--- config.mk ---
export PLATFORM = asap7
export DESIGN_NAME = a2_deserializer_flat
export DESIGN_NICKNAME = d
export VERILOG_FILES = /design/src/rtl/a2_serdes_pkg.sv /design/src/rtl/a2_deserializer_if.sv /design/src/rtl/a2_deser_hold.sv /design/src/rtl/a2_deserializer.sv /design/src/flat_wrapper.sv
export SDC_FILE = /design/constraint.sdc
export NUM_CORES = 1
export LEC_CHECK = 0
export BUFFER_PORTS_ARGS = -buffer_cell BUFx2_ASAP7_75t_R
export CORE_ASPECT_RATIO = 1.1
export CORE_MARGIN = 1
export CORE_UTILIZATION = 50
export CORNER = TC
export CTS_BUF_LIST = BUFx8_ASAP7_75t_R BUFx16f_ASAP7_75t_R
export DETAILED_ROUTE_END_ITERATION = 16
export HOLD_SLACK_MARGIN = 12.0
export PLACE_DENSITY = 0.75
export SLEW_MARGIN = 20
export SYNTH_ARGS = -nofsm -noshare
export SYNTH_HDL_FRONTEND = slang
export SYNTH_SLANG_ARGS = --single-unit
--- constraint.sdc ---
# times in ps, capacitances in fF
create_clock -name clk_i -period 230 [get_ports clk_i]
set_input_delay 46 -clock clk_i [delete_from_list [all_inputs] [get_ports clk_i]]
set_output_delay 46 -clock clk_i [all_outputs]
set_load 3 [all_outputs]
--- src/rtl/a2_serdes_pkg.sv ---
// Shared serial-link definitions for the serializer and deserializer sides.
package a2_serdes_pkg;

  // Shortest legal burst; anything shorter is discarded by the receiver.
  localparam int unsigned MIN_BITS = 3;

  typedef enum logic {
    IDLE,
    RECV
  } state_e;

  // Counter width able to hold the value `width` itself.
  function automatic int unsigned mod_bits(int unsigned width);
    return $clog2(width) + 1;
  endfunction

endpackage

--- src/rtl/a2_deserializer_if.sv ---
// Serial input, consumer handshake and status signals of the deserializer.
interface a2_deserializer_if #(
  parameter int unsigned WIDTH    = 8,
  parameter int unsigned MOD_BITS = a2_serdes_pkg::mod_bits(WIDTH)
);
  logic                ser_data_i;
  logic                ser_data_val_i;
  logic                ready_i;
  logic [WIDTH-1:0]    data_o;
  logic [MOD_BITS-1:0] data_mod_o;
  logic                data_val_o;
  logic                busy_o;
  logic                len_err_o;
  logic                overrun_o;

  // Link/consumer side: drives serial bits and ready, observes the word.
  modport master (
    output ser_data_i, ser_data_val_i, ready_i,
    input  data_o, data_mod_o, data_val_o, busy_o, len_err_o, overrun_o
  );

  // Deserializer side.
  modport slave (
    input  ser_data_i, ser_data_val_i, ready_i,
    output data_o, data_mod_o, data_val_o, busy_o, len_err_o, overrun_o
  );
endinterface

--- src/rtl/a2_deser_hold.sv ---
// One-word valid/ready hold register with overrun detection.
module a2_deser_hold #(
  parameter int unsigned WIDTH    = 8,
  parameter int unsigned MOD_BITS = 4
) (
  input  logic                clk_i,
  input  logic                rst_n_i,
  input  logic                load_i,
  input  logic [WIDTH-1:0]    word_i,
  input  logic [MOD_BITS-1:0] mod_i,
  input  logic                ready_i,
  output logic [WIDTH-1:0]    data_o,
  output logic [MOD_BITS-1:0] data_mod_o,
  output logic                data_val_o,
  output logic                overrun_o
);
  logic [WIDTH-1:0]    data_q, data_d;
  logic [MOD_BITS-1:0] mod_q, mod_d;
  logic                val_q, val_d;
  logic                overrun_q, overrun_d;
  logic                take;

  // Load when empty or when the held word is accepted in the same cycle.
  always_comb begin
    take      = load_i & (~val_q | ready_i);
    data_d    = data_q;
    mod_d     = mod_q;
    val_d     = val_q;
    overrun_d = load_i & val_q & ~ready_i;
    if (take) begin
      data_d = word_i;
      mod_d  = mod_i;
      val_d  = 1'b1;
    end else if (val_q && ready_i) begin
      val_d = 1'b0;
    end
  end

  // Hold register state.
  always_ff @(posedge clk_i or negedge rst_n_i) begin
    if (!rst_n_i) begin
      data_q    <= '0;
      mod_q     <= '0;
      val_q     <= 1'b0;
      overrun_q <= 1'b0;
    end else begin
      data_q    <= data_d;
      mod_q     <= mod_d;
      val_q     <= val_d;
      overrun_q <= overrun_d;
    end
  end

  assign data_o     = data_q;
  assign data_mod_o = mod_q;
  assign data_val_o = val_q;
  assign overrun_o  = overrun_q;
endmodule

--- src/rtl/a2_deserializer.sv ---
// Rebuilds MSB-first serial bursts into MSB-aligned words with a bit count.
module a2_deserializer
  import a2_serdes_pkg::*;
#(
  parameter int unsigned WIDTH    = 8,
  parameter int unsigned MOD_BITS = mod_bits(WIDTH),
  parameter int unsigned MIN_BITS = a2_serdes_pkg::MIN_BITS
) (
  input  logic          clk_i,
  input  logic          rst_n_i,
  a2_deserializer_if.slave bus
);
  state_e              state_q, state_d;
  logic [MOD_BITS-1:0] cnt_q, cnt_d;
  logic [WIDTH-1:0]    acc_q, acc_d;
  logic                len_err_q, len_err_d;
  logic                done;
  logic                legal;
  logic [MOD_BITS-1:0] len;
  logic [WIDTH-1:0]    word;
  logic [WIDTH-1:0]    ser_word;

  // Next state, bit capture and completion detection.
  always_comb begin
    state_d  = state_q;
    cnt_d    = cnt_q;
    acc_d    = acc_q;
    done     = 1'b0;
    len      = cnt_q;
    word     = acc_q;
    // Incoming bit positioned at acc[WIDTH-1-cnt]; only meaningful in RECV.
    ser_word = {{(WIDTH-1){1'b0}}, bus.ser_data_i} << (MOD_BITS'(WIDTH - 1) - cnt_q);
    unique case (state_q)
      IDLE: begin
        if (bus.ser_data_val_i) begin
          acc_d            = '0;
          acc_d[WIDTH-1]   = bus.ser_data_i;
          cnt_d            = MOD_BITS'(1);
          state_d          = RECV;
        end
      end
      RECV: begin
        if (bus.ser_data_val_i) begin
          acc_d = acc_q | ser_word;
          if (cnt_q == MOD_BITS'(WIDTH - 1)) begin
            // Final bit of a full-width burst: complete without waiting for val to drop.
            done    = 1'b1;
            len     = MOD_BITS'(WIDTH);
            word    = acc_d;
            cnt_d   = '0;
            state_d = IDLE;
          end else begin
            cnt_d = cnt_q + MOD_BITS'(1);
          end
        end else begin
          done    = 1'b1;
          cnt_d   = '0;
          state_d = IDLE;
        end
      end
      default: state_d = IDLE;
    endcase
    legal     = (len >= MOD_BITS'(MIN_BITS));
    len_err_d = done & ~legal;
  end

  // FSM, counter, accumulator and length-error pulse registers.
  always_ff @(posedge clk_i or negedge rst_n_i) begin
    if (!rst_n_i) begin
      state_q   <= IDLE;
      cnt_q     <= '0;
      acc_q     <= '0;
      len_err_q <= 1'b0;
    end else begin
      state_q   <= state_d;
      cnt_q     <= cnt_d;
      acc_q     <= acc_d;
      len_err_q <= len_err_d;
    end
  end

  a2_deser_hold #(
    .WIDTH    (WIDTH),
    .MOD_BITS (MOD_BITS)
  ) u_hold (
    .clk_i      (clk_i),
    .rst_n_i    (rst_n_i),
    .load_i     (done & legal),
    .word_i     (word),
    .mod_i      (len),
    .ready_i    (bus.ready_i),
    .data_o     (bus.data_o),
    .data_mod_o (bus.data_mod_o),
    .data_val_o (bus.data_val_o),
    .overrun_o  (bus.overrun_o)
  );

  assign bus.busy_o    = (cnt_q != '0);
  assign bus.len_err_o = len_err_q;
endmodule
--- src/flat_wrapper.sv ---
// flat-port wrapper written by rule: the top's interface ports become plain ports
module a2_deserializer_flat import a2_serdes_pkg::*;
#(
  parameter int unsigned WIDTH    = 8,
  parameter int unsigned MOD_BITS = mod_bits(WIDTH),
  parameter int unsigned MIN_BITS = a2_serdes_pkg::MIN_BITS
)
  (clk_i, rst_n_i, bus_ser_data_i, bus_ser_data_val_i, bus_ready_i, bus_data_o, bus_data_mod_o, bus_data_val_o, bus_busy_o, bus_len_err_o, bus_overrun_o);
  a2_deserializer_if #(.WIDTH(WIDTH), .MOD_BITS(MOD_BITS)) bus_i ();
  input  logic clk_i;
  input  logic rst_n_i;
  input wire logic [$bits(bus_i.ser_data_i)-1:0] bus_ser_data_i;
  input wire logic [$bits(bus_i.ser_data_val_i)-1:0] bus_ser_data_val_i;
  input wire logic [$bits(bus_i.ready_i)-1:0] bus_ready_i;
  output wire logic [$bits(bus_i.data_o)-1:0] bus_data_o;
  output wire logic [$bits(bus_i.data_mod_o)-1:0] bus_data_mod_o;
  output wire logic [$bits(bus_i.data_val_o)-1:0] bus_data_val_o;
  output wire logic [$bits(bus_i.busy_o)-1:0] bus_busy_o;
  output wire logic [$bits(bus_i.len_err_o)-1:0] bus_len_err_o;
  output wire logic [$bits(bus_i.overrun_o)-1:0] bus_overrun_o;
  assign bus_i.ser_data_i = bus_ser_data_i;
  assign bus_i.ser_data_val_i = bus_ser_data_val_i;
  assign bus_i.ready_i = bus_ready_i;
  assign bus_data_o = bus_i.data_o;
  assign bus_data_mod_o = bus_i.data_mod_o;
  assign bus_data_val_o = bus_i.data_val_o;
  assign bus_busy_o = bus_i.busy_o;
  assign bus_len_err_o = bus_i.len_err_o;
  assign bus_overrun_o = bus_i.overrun_o;
  a2_deserializer #(.WIDTH(WIDTH), .MOD_BITS(MOD_BITS), .MIN_BITS(MIN_BITS)) u_core (.clk_i(clk_i), .rst_n_i(rst_n_i), .bus(bus_i));
endmodule
# Word-level counts from Yosys, hierarchy flattened
# Index checks and enable logic that the tools add are counted.
# word_totals
ff_bits,28
in_bits,5
out_inout_bits,16
word_cells,52
# op_classes
add_sub_neg,2
n_lt_le_gt_ge,1
eq_ne,3
shifts,1
n_mux,22
n_bitwise,11
n_reduce_logical,4
# ops
operator,count
$mux 8,5
$mux 4,6
$pmux 8 s2,1
$mux 1,8
$or 8x8->8,1
$pmux 4 s2,1
$shl 1x4->8,1
$and 1x1->1,5
$add 4x1->4 const B,1
$eq 4x3->1 const B,1
$ge 4x2->1 const B,1
$ne 2x2->1 const B,2
$not 1->1,4
$reduce_bool 4->1,1
$sub 3x4->4 const A,1
$pmux 1 s2,1
$reduce_and 2->1,1
$reduce_bool 2->1,1
$logic_and 1x1->1,1
$or 1x1->1,1

# Depth between registers and ports, before layout
# Gate-level depths: netlist (run 1).
# depth
depth_word,8
mapped_depth,6
mapped_depth_nobuf,4

# By module
# A second synthesis (run 1) with hierarchy kept.
# hier_totals
cells_unflattened,137
area_unflattened_um2,19.756
# by_module_without_submodules
module,n_inst,cells_per_inst,area_per_inst_um2
a2_deserializer,1,76,10.643
a2_deser_hold,1,61,9.112

# Worst setup path before layout (run 1)
# No wires, ideal clock.
# synth_path
path_type,register to register
from,register u_core.cnt_q[0]
to,"register u_core.u_hold.mod_q[1], in the netlist u_core.u_hold.data_mod_o[1]"
setup_time_ps,21.9
arrival_time_ps,213.0
t_required_ps,208.1
path_slack_ps,-5.0
path_stages_with_launch,7
n_path_buf,2
synth_period_minus_slack_ps,235.0
path_cell_list,DFFASRHQNx1 -> NOR2x2 -> AND3x1 -> BUFx6f -> OAI21x1 -> BUFx6f -> AO32x1
# synth_between
elab_chain_len,7
# synth_lines
element,line,text
from (decl),a2_deserializer.sv:14,"logic [MOD_BITS-1:0] cnt_q, cnt_d;"
from (signal assigned),a2_deserializer.sv:76,cnt_q <= cnt_d;
$eq 4x3->1,a2_deserializer.sv:45,if (cnt_q == MOD_BITS'(WIDTH - 1)) begin
$mux 4,a2_deserializer.sv:45,
$mux 4,a2_deserializer.sv:43,if (bus.ser_data_val_i) begin
$mux 4,a2_deserializer.sv:33,unique case (state_q)
$ge 4x2->1,a2_deserializer.sv:63,legal = (len >= MOD_BITS'(MIN_BITS));
$and 1x1->1,a2_deserializer.sv:88,".load_i (done & legal),"
$and 1x1->1,a2_deser_hold.sv:25,take = load_i & (~val_q | ready_i);
to (signal assigned),a2_deser_hold.sv:48,mod_q <= mod_d;
to (decl),a2_deser_hold.sv:18,"logic [MOD_BITS-1:0] mod_q, mod_d;"
# Parallel ways exist; a longest one is shown, timed or not.
# A chain may end at the register's enable or synchronous reset.

# Final worst setup path (run 1)
# layout_path
from,register u_core.cnt_q[2]
to,output bus_busy_o
# layout_between
elab_chain_len,1
# layout_lines
element,line,text
$reduce_bool 4->1,a2_deserializer.sv:98,assign bus.busy_o = (cnt_q != '0);
to (decl),flat_wrapper.sv:18,output wire logic [$bits(bus_i.busy_o)-1:0] bus_busy_o;
# Every way passes these cells.

==> results of run 1 <==
[power by group through the flow]
stage	Sequential (mW)	Combinational [mW]	Clock (mW)
4_1_cts	0.183	0.150	0.0870
2_1_floorplan	0.186	0.0922	0
3_3_place_gp	0.187	0.141	0
5_1_grt	0.185	0.157	0.0909
3_5_place_dp	0.188	0.143	0
6_report	0.183	0.150	0.0862
[per-stage QoR]
step | TNS [ps] | power (mW)
floorplan | -16.3 | 0.278
global placement | 0 | 0.329
detailed placement | 0 | 0.331
CTS | -3.55 | 0.420
global route | -10.2 | 0.433
finish | -5.21 | 0.419
[layer usage]
metal	vias up	wire length [µm]	GRT usage [%]
M2	796	126	13.5
M1	554	-	-
M6	0	0	0
M4	15	34	2.49
M7	-	0	0
M3	91	208	15.0
M5	0	10	2.27
[cell type report]
type                            count  area [µm²]  share of cell area, %
Sequential cell                    28        10.6                   40.5
Tie cell                           28        1.22                   4.67
Inverter                           23        1.02                   3.89
Timing Repair Buffer               45        3.79                   14.5
Multi-Input combinational cell     72        7.64                   29.1
Tap cell                           48        1.40                   5.34
Clock buffer                        3       0.525                   2.00
[worst register-to-register path, stage delays in order (launching register included)]
cell	delay, ps
DFFASRHQNx1	61
BUFx3	23
BUFx3	24
AND4x1	37
AND3x1	27
OR3x1	17
OA21x2	21
[cells in the mapped netlist]
library cell / n
BUFx4f: 1
OR3x1: 2
BUFx3: 2
NOR2x2: 1
NOR2x1: 2
INVx1: 23
DFFASRHQNx1: 28
AO21x1: 5
OA22x2: 1
AO21x2: 1
AND4x1: 2
OA21x2: 7
AO32x1: 4
BUFx6f: 2
TIEHIx1: 1
BUFx2: 1
AND2x2: 6
OAI21x1: 1
AOI22x1: 1
OA211x2: 7
OR5x1: 4
AND5x1: 1
OR2x2: 3
AND3x1: 5
AOI21x1: 14
NAND2x1: 5
[logic make-up after synthesis]
group                  count (synthesis)  share of synthesized area (%)
AO/OA/AOI/OAI                         41                           23.1
buffers and inverters                 29                           8.38
flip-flops                            28                           53.5
other                                  1                          0.220
AND/OR/NAND/NOR                       31                           14.8
[placed cells by master, fill, tap and decap left out]
cell type,synthesis,layout
DFFASRHQNx1,28,28
AND5x1,1,1
NOR2x2,1,1
OAI21x1,1,1
AND4x1,2,2
BUFx6f,2,2
AO21x1,5,5
AND3x1,5,4
OA22x2,1,1
AOI22x1,1,1
TIEHIx1,1,28
BUFx4f,1,1
NOR2x1,2,2
INVx1,23,22
INVx2,0,1
OA21x2,7,7
BUFx2,1,20
BUFx3,2,22
BUFx8,0,3
OR2x2,3,3
AOI21x1,14,14
AND2x2,6,6
OR3x1,2,2
AND3x4,0,1
OA211x2,7,7
AO21x2,1,1
OR5x1,4,4
NAND2x1,5,5
AO32x1,4,4
[state kept, by name (all words and copies together) (netlist names)]
register	flops
u_core.u_hold.data_mod_o	4
u_core.u_hold.data_val_o	1
u_core.cnt_q	4
u_core.u_hold.overrun_o	1
u_core.bus.len_err_o	1
u_core.acc_q	8
u_core.state_q	1
u_core.u_hold.data_o	8
[how the worst max path moves through the flow]
stage,end,cells after the start
after floorplan,u_core.u_hold.data_mod_o[1]$_DFFE_PN0P_,6
after global placement,u_core.u_hold.overrun_o$_DFF_PN0_,5
after detailed placement,u_core.u_hold.overrun_o$_DFF_PN0_,5
after CTS,bus_busy_o,4
after global routing,bus_busy_o,4
final,bus_busy_o,4
[timing repair]
| item | in CTS | in global routing |
|---|---|---|
| endpoints found under the setup margin | 1 | 9 |
| resized for setup | 1 | 4 |
| setup buffers | 7 | 2 |
| gates cloned | 0 | 1 |
| pin swaps | 0 | 2 |
| hold buffers | 0 | 0 |
==> qor.csv, run 1 <==
stage,metric,value,unit
power,seq_power_share,43.7,%
timing,whs,16.8,ps
worst_setup_path,critPathCaptureType,primary output,
global_route,grt_pass1_wl,609,µm
worst_setup_path,reg2reg_to,u_core.acc_q[7]$_DFFE_PN0P_,
power,p_int,272,µW
timing,period_share,102,%
clocking,htreeDepth,1,
timing,max_freq,4.25,GHz
routing,drc,0,
logic_synthesis,netlist_top_cells_area,"DFFASRHQNx1, AOI21x1, INVx1",
place,dpl.hpwl,283,µm
place,placed_area,24.6,µm²
worst_setup_path,arrival,189,ps
global_route,grt_use_total,6.87,%
logic_synthesis,synth_top_area_share,53.5,%
timing,final-max-slew-violation-count,0,
worst_setup_path,worst-r2r-cell-count,6,
worst_setup_path,path_delay_family,flip-flops,
clocking,clkTransAtPathRegs,18,ps
clocking,cts_tree,built,
floorplan,core-area,38.5,µm²
job,drv_cap,0,
worst_setup_path,reg2reg_slack,4,ps
timing,tightest_slew,125,ps
worst_setup_path,critPathBufInv,3,
timing,layout_setup_ws,-5.21,ps
worst_setup_path,worstPathRequired,184,ps
power,p_switching,147,µW
logic_synthesis,seq_area_frac_synth,53.5,%
routing,wl,380,µm
routing,via_per_inst,5.89,
final_layout,utilization,68.1,%
final_layout,drive_above_1_share,38.2,%
place,io_buffers,20,
final_layout,nets,206,
timing,final_hold_viol_count,0,
clocking,worstSkewPairLatency,46,ps
clocking,numCtsBuffers,3,
worst_setup_path,setup.worst_path.start,u_core.cnt_q[2]$_DFFE_PN0P_,
logic_synthesis,ys_warn_count,1,
clocking,cts_root_buf,BUFx8,
final_layout,n_fill_cell,193,
timing,relSlewSlack,61.0,%
timing,clock_skew,1.89,ps
routing,dr.pass1.iters,4,
clocking,cts.sinks,28,
floorplan,dieArea,68.9,µm²
routing,vias,1456,
power,p_clk_share,20.6,%
power,peakVddDrop,4020,µV
worst_setup_path,cp-start-kind,flop,
final_layout,instances_no_fill,247,
logic_synthesis,synth.distinct_cells,26,
global_route,gr-total-overflow,0,
status,status,finished with violations,
routing,wire_per_inst,1.54,µm
worst_setup_path,critical_path_class,flop to primary output,
worst_setup_path,worstPathMaxFanout,2,
timing,setup_viol,1,
floorplan,dieWidth,8.01,µm
power,p_leak,19.9,nW
logic_synthesis,synth_top_area_cell,DFFASRHQNx1,
final_layout,n_antenna_cell,0,
power,p_per_area,16000,nW/µm²
worst_setup_path,crit_path_top_delay_cell,DFFASRHQNx1,
power,p_comb_share,35.7,%
final_layout,synthToLayoutAreaGrowth,32.1,%
logic_synthesis,avgSynthCellArea,0.153,µm²
logic_synthesis,ys_ff_latch,28,
global_route,grt_max_degree,29,
final_layout,stdcell_area,26.2,µm²
floorplan,rows,24,
worst_setup_path,critPathMaxStageDelay,61,ps
floorplan,start_util,51.6,%
routing,drtIter0Drc,40,
floorplan,ios,21,
place,gp_congestion,0.509,
clocking,clockBufferDepth,2,
timing,rsz0062_at_grt,true,
status,violations,negative setup slack,
place,post-place-ws,2.33,ps
worst_setup_path,worstReg2RegStart,u_core.cnt_q[2]$_DFFE_PN0P_,
worst_hold_path,hp-class,input pin to asynchronous set/reset pin,
logic_synthesis,syn_inst,130,
timing,min_period,235,ps
worst_setup_path,crit_top_cell,BUFx3,
worst_setup_path,crit_chain,BUFx3 -> AND4x1 -> INVx1 -> BUFx3,
routing,antenna_left,0,
global_route,grt_pass1_vias,1294,
floorplan,dieHeight,8.61,µm
place,dpl.cell_count,234,
logic_synthesis,synth_area,19.8,µm²
power,power.share.switching,35.0,%
Note: power is estimated with default switching activity, not from simulation.
==> inputs of run 2 (changes only) <==
--- a/config.mk
+++ b/config.mk
@@ -5,15 +5,15 @@
 export SDC_FILE = /design/constraint.sdc
 export NUM_CORES = 1
 export LEC_CHECK = 0
-export BUFFER_PORTS_ARGS = -buffer_cell BUFx2_ASAP7_75t_R
 export CORE_ASPECT_RATIO = 1.1
 export CORE_MARGIN = 1
-export CORE_UTILIZATION = 50
+export CORE_UTILIZATION = 55
 export CORNER = TC
 export CTS_BUF_LIST = BUFx8_ASAP7_75t_R BUFx16f_ASAP7_75t_R
 export DETAILED_ROUTE_END_ITERATION = 16
+export DONT_BUFFER_PORTS = 1
 export HOLD_SLACK_MARGIN = 12.0
-export PLACE_DENSITY = 0.75
+export PLACE_DENSITY = 0.76
 export SLEW_MARGIN = 20
 export SYNTH_ARGS = -nofsm -noshare
 export SYNTH_HDL_FRONTEND = slang
==> qor.csv, run 2 (synthesis gave the netlist of run 1 again) <==
stage,metric,value,unit
status,status,finished with violations,
status,violations,negative setup slack,
worst_setup_path,critPathCaptureType,flop,
worst_setup_path,setup.worst_path.start,u_core.cnt_q[0]$_DFFE_PN0P_,
final_layout,layout_common_cells,"DFFASRHQNx1, TIEHIx1, INVx1",
power,seq_power_share,45.6,%
place,dpl.cell_count,210,
power,p_switching,138,µW
worst_setup_path,critical_path_class,flop to flop,
floorplan,ios,21,
routing,vias,1400,
worst_setup_path,crit_end,u_core.u_hold.overrun_o$_DFF_PN0_,
worst_setup_path,reg2reg_to,u_core.u_hold.overrun_o$_DFF_PN0_,
final_layout,instances_no_fill,229,
global_route,grt_max_degree,29,
routing,dr.pass1.iters,3,
timing,clock_skew,3.23,ps
place,gp_congestion,0.515,
floorplan,core-area,35.2,µm²
clocking,numCtsBuffers,3,
global_route,grt_use_total,7.16,%
floorplan,dieHeight,8.30,µm
routing,antenna_left,0,
global_route,grt_pass1_vias,1316,
timing,final.setup.tns,-22.8,ps
clocking,cts_tree,built,
routing,wire_per_inst,1.61,µm
power,p_per_area,16000,nW/µm²
routing,wl_m2,116,µm
clocking,htreeDepth,1,
floorplan,rows,23,
worst_setup_path,cp-start-kind,flop,
timing,min_period,234,ps
power,p_clk_share,25.4,%
power,p_int,262,µW
power,p_comb_share,29.0,%
worst_setup_path,arrival,263,ps
worst_hold_path,hp-class,input pin to asynchronous set/reset pin,
final_layout,n_antenna_cell,0,
global_route,gr-total-overflow,0,
routing,via_per_inst,6.11,
timing,final-max-slew-violation-count,0,
final_layout,multi_input_area,7.54,µm²
power,power.total,400,µW
final_layout,nets,189,
job,drv_cap,0,
final_layout,seq_area,10.6,µm²
clocking,clockBufferDepth,2,
power,peakVddDrop,12100,µV
routing,drc,0,
power,power.share.switching,34.5,%
worst_setup_path,reg2reg_slack,-4,ps
timing,setup_viol,10,
timing,final_hold_viol_count,0,
floorplan,start_util,56.4,%
place,placed_area,23.0,µm²
floorplan,dieArea,64.1,µm²
timing,tightest_slew,123,ps
final_layout,stdcell_area,25.0,µm²
global_route,grt_pass1_wl,588,µm
final_layout,synthToLayoutAreaGrowth,26.0,%
timing,layout_setup_ws,-3.72,ps
place,post-place-ws,-2.22,ps
routing,routed-wl-m3,202,µm
final_layout,drive_above_1_share,33.3,%
worst_setup_path,worst-r2r-cell-count,6,
place,dpl.hpwl,260,µm
power,p_leak,18.5,nW
timing,max_freq,4.28,GHz
routing,wl_m4,40,µm
place,io_buffers,0,
worst_setup_path,worstReg2RegStart,u_core.cnt_q[0]$_DFFE_PN0P_,
routing,wl,369,µm
timing,period_share,102,%
clocking,cts_root_buf,BUFx8,
timing,relSlewSlack,61.6,%
clocking,worstSkewPairLatency,47,ps
clocking,clkTransAtPathRegs,20,ps
clocking,cts.sinks,28,
timing,rsz0062_at_grt,true,
floorplan,dieWidth,7.73,µm
routing,drtIter0Drc,61,
final_layout,n_fill_cell,159,
worst_setup_path,worstPathRequired,259,ps
worst_setup_path,worstPathMaxFanout,5,
## run 2: cell types whose count changed in the layout (fill, tap and decap cells not counted), sizes merged
cell | previous run | this run
BUF | 48 | 32
## run 2: repair_timing
item / 4_1_cts / 5_1_grt
setup endpoints to repair: 2 / 13
pin swaps: 2 / 4
endpoints found under the hold margin: 33 / 0
resized for setup: 3 / 0
hold buffers: 5 / 0
setup buffers: 6 / 4
## run 2: area by class of cell
type	count	area share, %
multi-input cells	72	30.1
clock buffers	4	2.80
tie cells	28	4.90
flip-flops and latches	28	42.4
repair buffers	28	10.2
inverters	23	4.14
well taps	46	5.36
## run 2: how the worst min path moves through the flow
| stage | slack [ps] | end | cells past startpoint |
|---|---|---|---|
| after CTS | 16 | u_core.state_q$_DFF_PN0_ | 2 |
| after floorplan | 25 | u_core.acc_q[0]$_DFFE_PN0P_ | 0 |
| final | 15 | u_core.u_hold.data_mod_o[1]$_DFFE_PN0P_ | 1 |
| after global placement | 25 | u_core.u_hold.data_o[6]$_DFFE_PN0P_ | 0 |
| after detailed placement | 25 | u_core.u_hold.data_o[6]$_DFFE_PN0P_ | 0 |
| after global routing | 15 | u_core.state_q$_DFF_PN0_ | 2 |
## run 2: power groups by stage
stage               clock network [mW]  registers, mW  logic (mW)
detailed placement                   0          0.188       0.104
global placement                     0          0.187       0.103
floorplan                            0          0.186      0.0922
finish                           0.101          0.182       0.116
global route                     0.106          0.185       0.122
CTS                              0.102          0.183       0.114
## run 2: per-layer routing
metal	track usage, %	part of all wire, %	up-vias
M7	0	0	-
M6	0	0	0
M5	1.72	2.7	0
M4	2.22	11	13
M3	16.1	55	94
M2	14.6	31	772
M1	-	-	521
## run 2: worst max-delay path, cell delays in order, from the launching register on
cell         delay [ps]
DFFASRHQNx1          68
BUFx3                28
NOR2x2               14
AND3x2               36
BUFx6f               20
OR2x2                23
AND3x1               25
## run 2: metrics by stage
step | hold WS, ps | utilization, %
6_report | 14.9 | 71.0
5_1_grt | 15.0 | 71.0
4_1_cts | 15.5 | 70.0
3_5_place_dp | 25.3 | 65.3
3_3_place_gp | 25.4 | 65.3
2_1_floorplan | 24.8 | -
==> inputs of run 3 (changes only) <==
--- a/config.mk
+++ b/config.mk
@@ -7,13 +7,12 @@
 export LEC_CHECK = 0
 export CORE_ASPECT_RATIO = 1.1
 export CORE_MARGIN = 1
-export CORE_UTILIZATION = 55
+export CORE_UTILIZATION = 45
 export CORNER = TC
 export CTS_BUF_LIST = BUFx8_ASAP7_75t_R BUFx16f_ASAP7_75t_R
 export DETAILED_ROUTE_END_ITERATION = 16
 export DONT_BUFFER_PORTS = 1
 export HOLD_SLACK_MARGIN = 12.0
-export PLACE_DENSITY = 0.76
 export SLEW_MARGIN = 20
 export SYNTH_ARGS = -nofsm -noshare
 export SYNTH_HDL_FRONTEND = slang
==> qor.csv, run 3 (synthesis gave the netlist of run 1 again) <==
stage,metric,value,unit
global_route,grt_pass1_wl,591,µm
final_layout,nets,190,
clocking,htreeDepth,1,
timing,max_freq,4.41,GHz
worst_setup_path,critPathCaptureType,primary output,
worst_hold_path,hp-class,input pin to asynchronous set/reset pin,
worst_setup_path,reg2reg_to,u_core.u_hold.data_o[7]$_DFFE_PN0P_,
final_layout,n_antenna_cell,0,
place,dpl.hpwl,266,µm
timing,final_hold_viol_count,0,
worst_setup_path,crit_chain,BUFx6f -> AND4x1 -> INVx2,
global_route,grt_max_degree,29,
floorplan,dieArea,74.7,µm²
timing,rsz0062_at_grt,true,
timing,min_period,227,ps
power,power.share.switching,36.0,%
timing,relSlewSlack,61.6,%
timing,tightest_slew,123,ps
worst_setup_path,worst-r2r-cell-count,6,
power,peakVddDrop,3820,µV
worst_setup_path,worstPathMaxFanout,4,
routing,via_per_inst,5.96,
place,gp_congestion,0.514,
final_layout,drive_above_1_share,33.2,%
floorplan,ios,21,
routing,wire_per_inst,1.62,µm
final_layout,multi_input_area,7.73,µm²
worst_setup_path,crit_path_top_delay_cell,DFFASRHQNx1,
clocking,clockBufferDepth,2,
clocking,numCtsBuffers,3,
routing,antenna_left,0,
final_layout,layout_common_cells,"DFFASRHQNx1, TIEHIx1, INVx1",
routing,dr.pass1.iters,3,
worst_setup_path,cp-start-kind,flop,
power,p_switching,140,µW
timing,setup_viol,0,
floorplan,start_util,46.9,%
status,status,finished clean,
global_route,grt_pass1_vias,1259,
power,p_int,250,µW
timing,clock_skew,2.38,ps
final_layout,synthToLayoutAreaGrowth,27.0,%
worst_setup_path,worstReg2RegStart,u_core.cnt_q[0]$_DFFE_PN0P_,
worst_setup_path,critical_path_class,flop to primary output,
clocking,cts_root_buf,BUFx8,
global_route,gr-total-overflow,0,
clocking,worstSkewPairLatency,47,ps
final_layout,utilization,59.6,%
power,p_clk_share,23.3,%
worst_setup_path,critPathMaxStageDelay,64,ps
timing,final-max-slew-violation-count,0,
global_route,grt_use_total,6.37,%
routing,drtIter0Drc,39,
clocking,clkTransAtPathRegs,18,ps
floorplan,core-area,42.3,µm²
timing,whs,17.4,ps
worst_setup_path,reg2reg_slack,6,ps
floorplan,dieHeight,8.96,µm
clocking,cts.sinks,28,
place,io_buffers,0,
power,p_leak,18.7,nW
routing,wl,380,µm
floorplan,rows,25,
power,p_per_area,15500,nW/µm²
final_layout,seq_area,10.6,µm²
power,p_comb_share,30.0,%
job,drv_cap,0,
final_layout,n_fill_cell,220,
clocking,cts_tree,built,
power,seq_power_share,46.7,%
worst_setup_path,arrival,181,ps
routing,drc,0,
routing,vias,1394,
worst_setup_path,worstPathRequired,184,ps
floorplan,dieWidth,8.33,µm
timing,period_share,98.5,%
==> run 3: changes by cell type in the layout (fill, tap and decap cells not counted), sizes merged <==
cell  change
INV       +1
AO21      +1
BUF       -1
==> run 3: worst max-delay path: cells and delay by family (launching register included) <==
family / cells / cell delay (ps)
buffers and inverters: 2 / 36
AND/OR/NAND/NOR: 1 / 33
flip-flops: 1 / 64
==> run 3: repair_timing <==
item                                    CTS  global route
setup buffers                             4             5
cloned                                    0             2
resized for setup                         2             3
endpoints found under the setup margin    1            11
endpoints found under the hold margin    33             0
hold buffers                              4             0
pin swaps                                 2             1
==> run 3: worst max-delay path by stage <==
stage,slack (ps),cells past startpoint,to,startpoint
floorplan,-3,6,u_core.u_hold.data_mod_o[1]$_DFFE_PN0P_,u_core.cnt_q[1]$_DFFE_PN0P_
CTS,-2,3,bus_busy_o,u_core.cnt_q[2]$_DFFE_PN0P_
detailed placement,5,5,u_core.u_hold.data_o[0]$_DFFE_PN0P_,u_core.cnt_q[0]$_DFFE_PN0P_
global route,-0.8,3,bus_busy_o,u_core.cnt_q[0]$_DFFE_PN0P_
finish,3,3,bus_busy_o,u_core.cnt_q[0]$_DFFE_PN0P_
global placement,7,5,u_core.u_hold.data_o[0]$_DFFE_PN0P_,u_core.cnt_q[0]$_DFFE_PN0P_
==> run 3: power by group through the flow <==
stage / registers, mW / clock network (mW) / logic, mW
5_1_grt: 0.185 / 0.0965 / 0.123
2_1_floorplan: 0.186 / 0 / 0.0922
6_report: 0.182 / 0.0907 / 0.117
4_1_cts: 0.183 / 0.0930 / 0.114
3_5_place_dp: 0.187 / 0 / 0.106
3_3_place_gp: 0.187 / 0 / 0.105
==> run 3: through the flow <==
stage                     power, mW  TNS (ps)  worst slack (ps)  std cells  area (µm²)
after floorplan               0.278     -16.3             -2.78        157        21.0
after global placement        0.292         0              6.57        215        23.1
after detailed placement      0.294         0              4.64        215        23.1
after CTS                     0.390     -2.09             -2.09        227        24.4
after global routing          0.404    -0.835            -0.788        234        25.2
final                         0.390         0              3.37        234        25.2
==> run 3: cell type report <==
class	count	share of cell area (%)
flip-flops and latches	28	42.1
inverters	23	4.11
tie cells	28	4.86
well taps	50	5.78
repair buffers	28	10.1
clock buffers	3	2.08
clock inverters	1	0.289
multi-input cells	73	30.7
==> run 3: routing by layer <==
layer	part of all wire, %	wire (µm)	vias to the layer above	GRT usage, %
M1	-	-	525	-
M2	36	137	773	12.9
M3	52	196	83	14.2
M4	9.5	36	13	1.98
M5	2.6	10	0	1.83
M6	0	0	0	0
M7	0	0	-	0
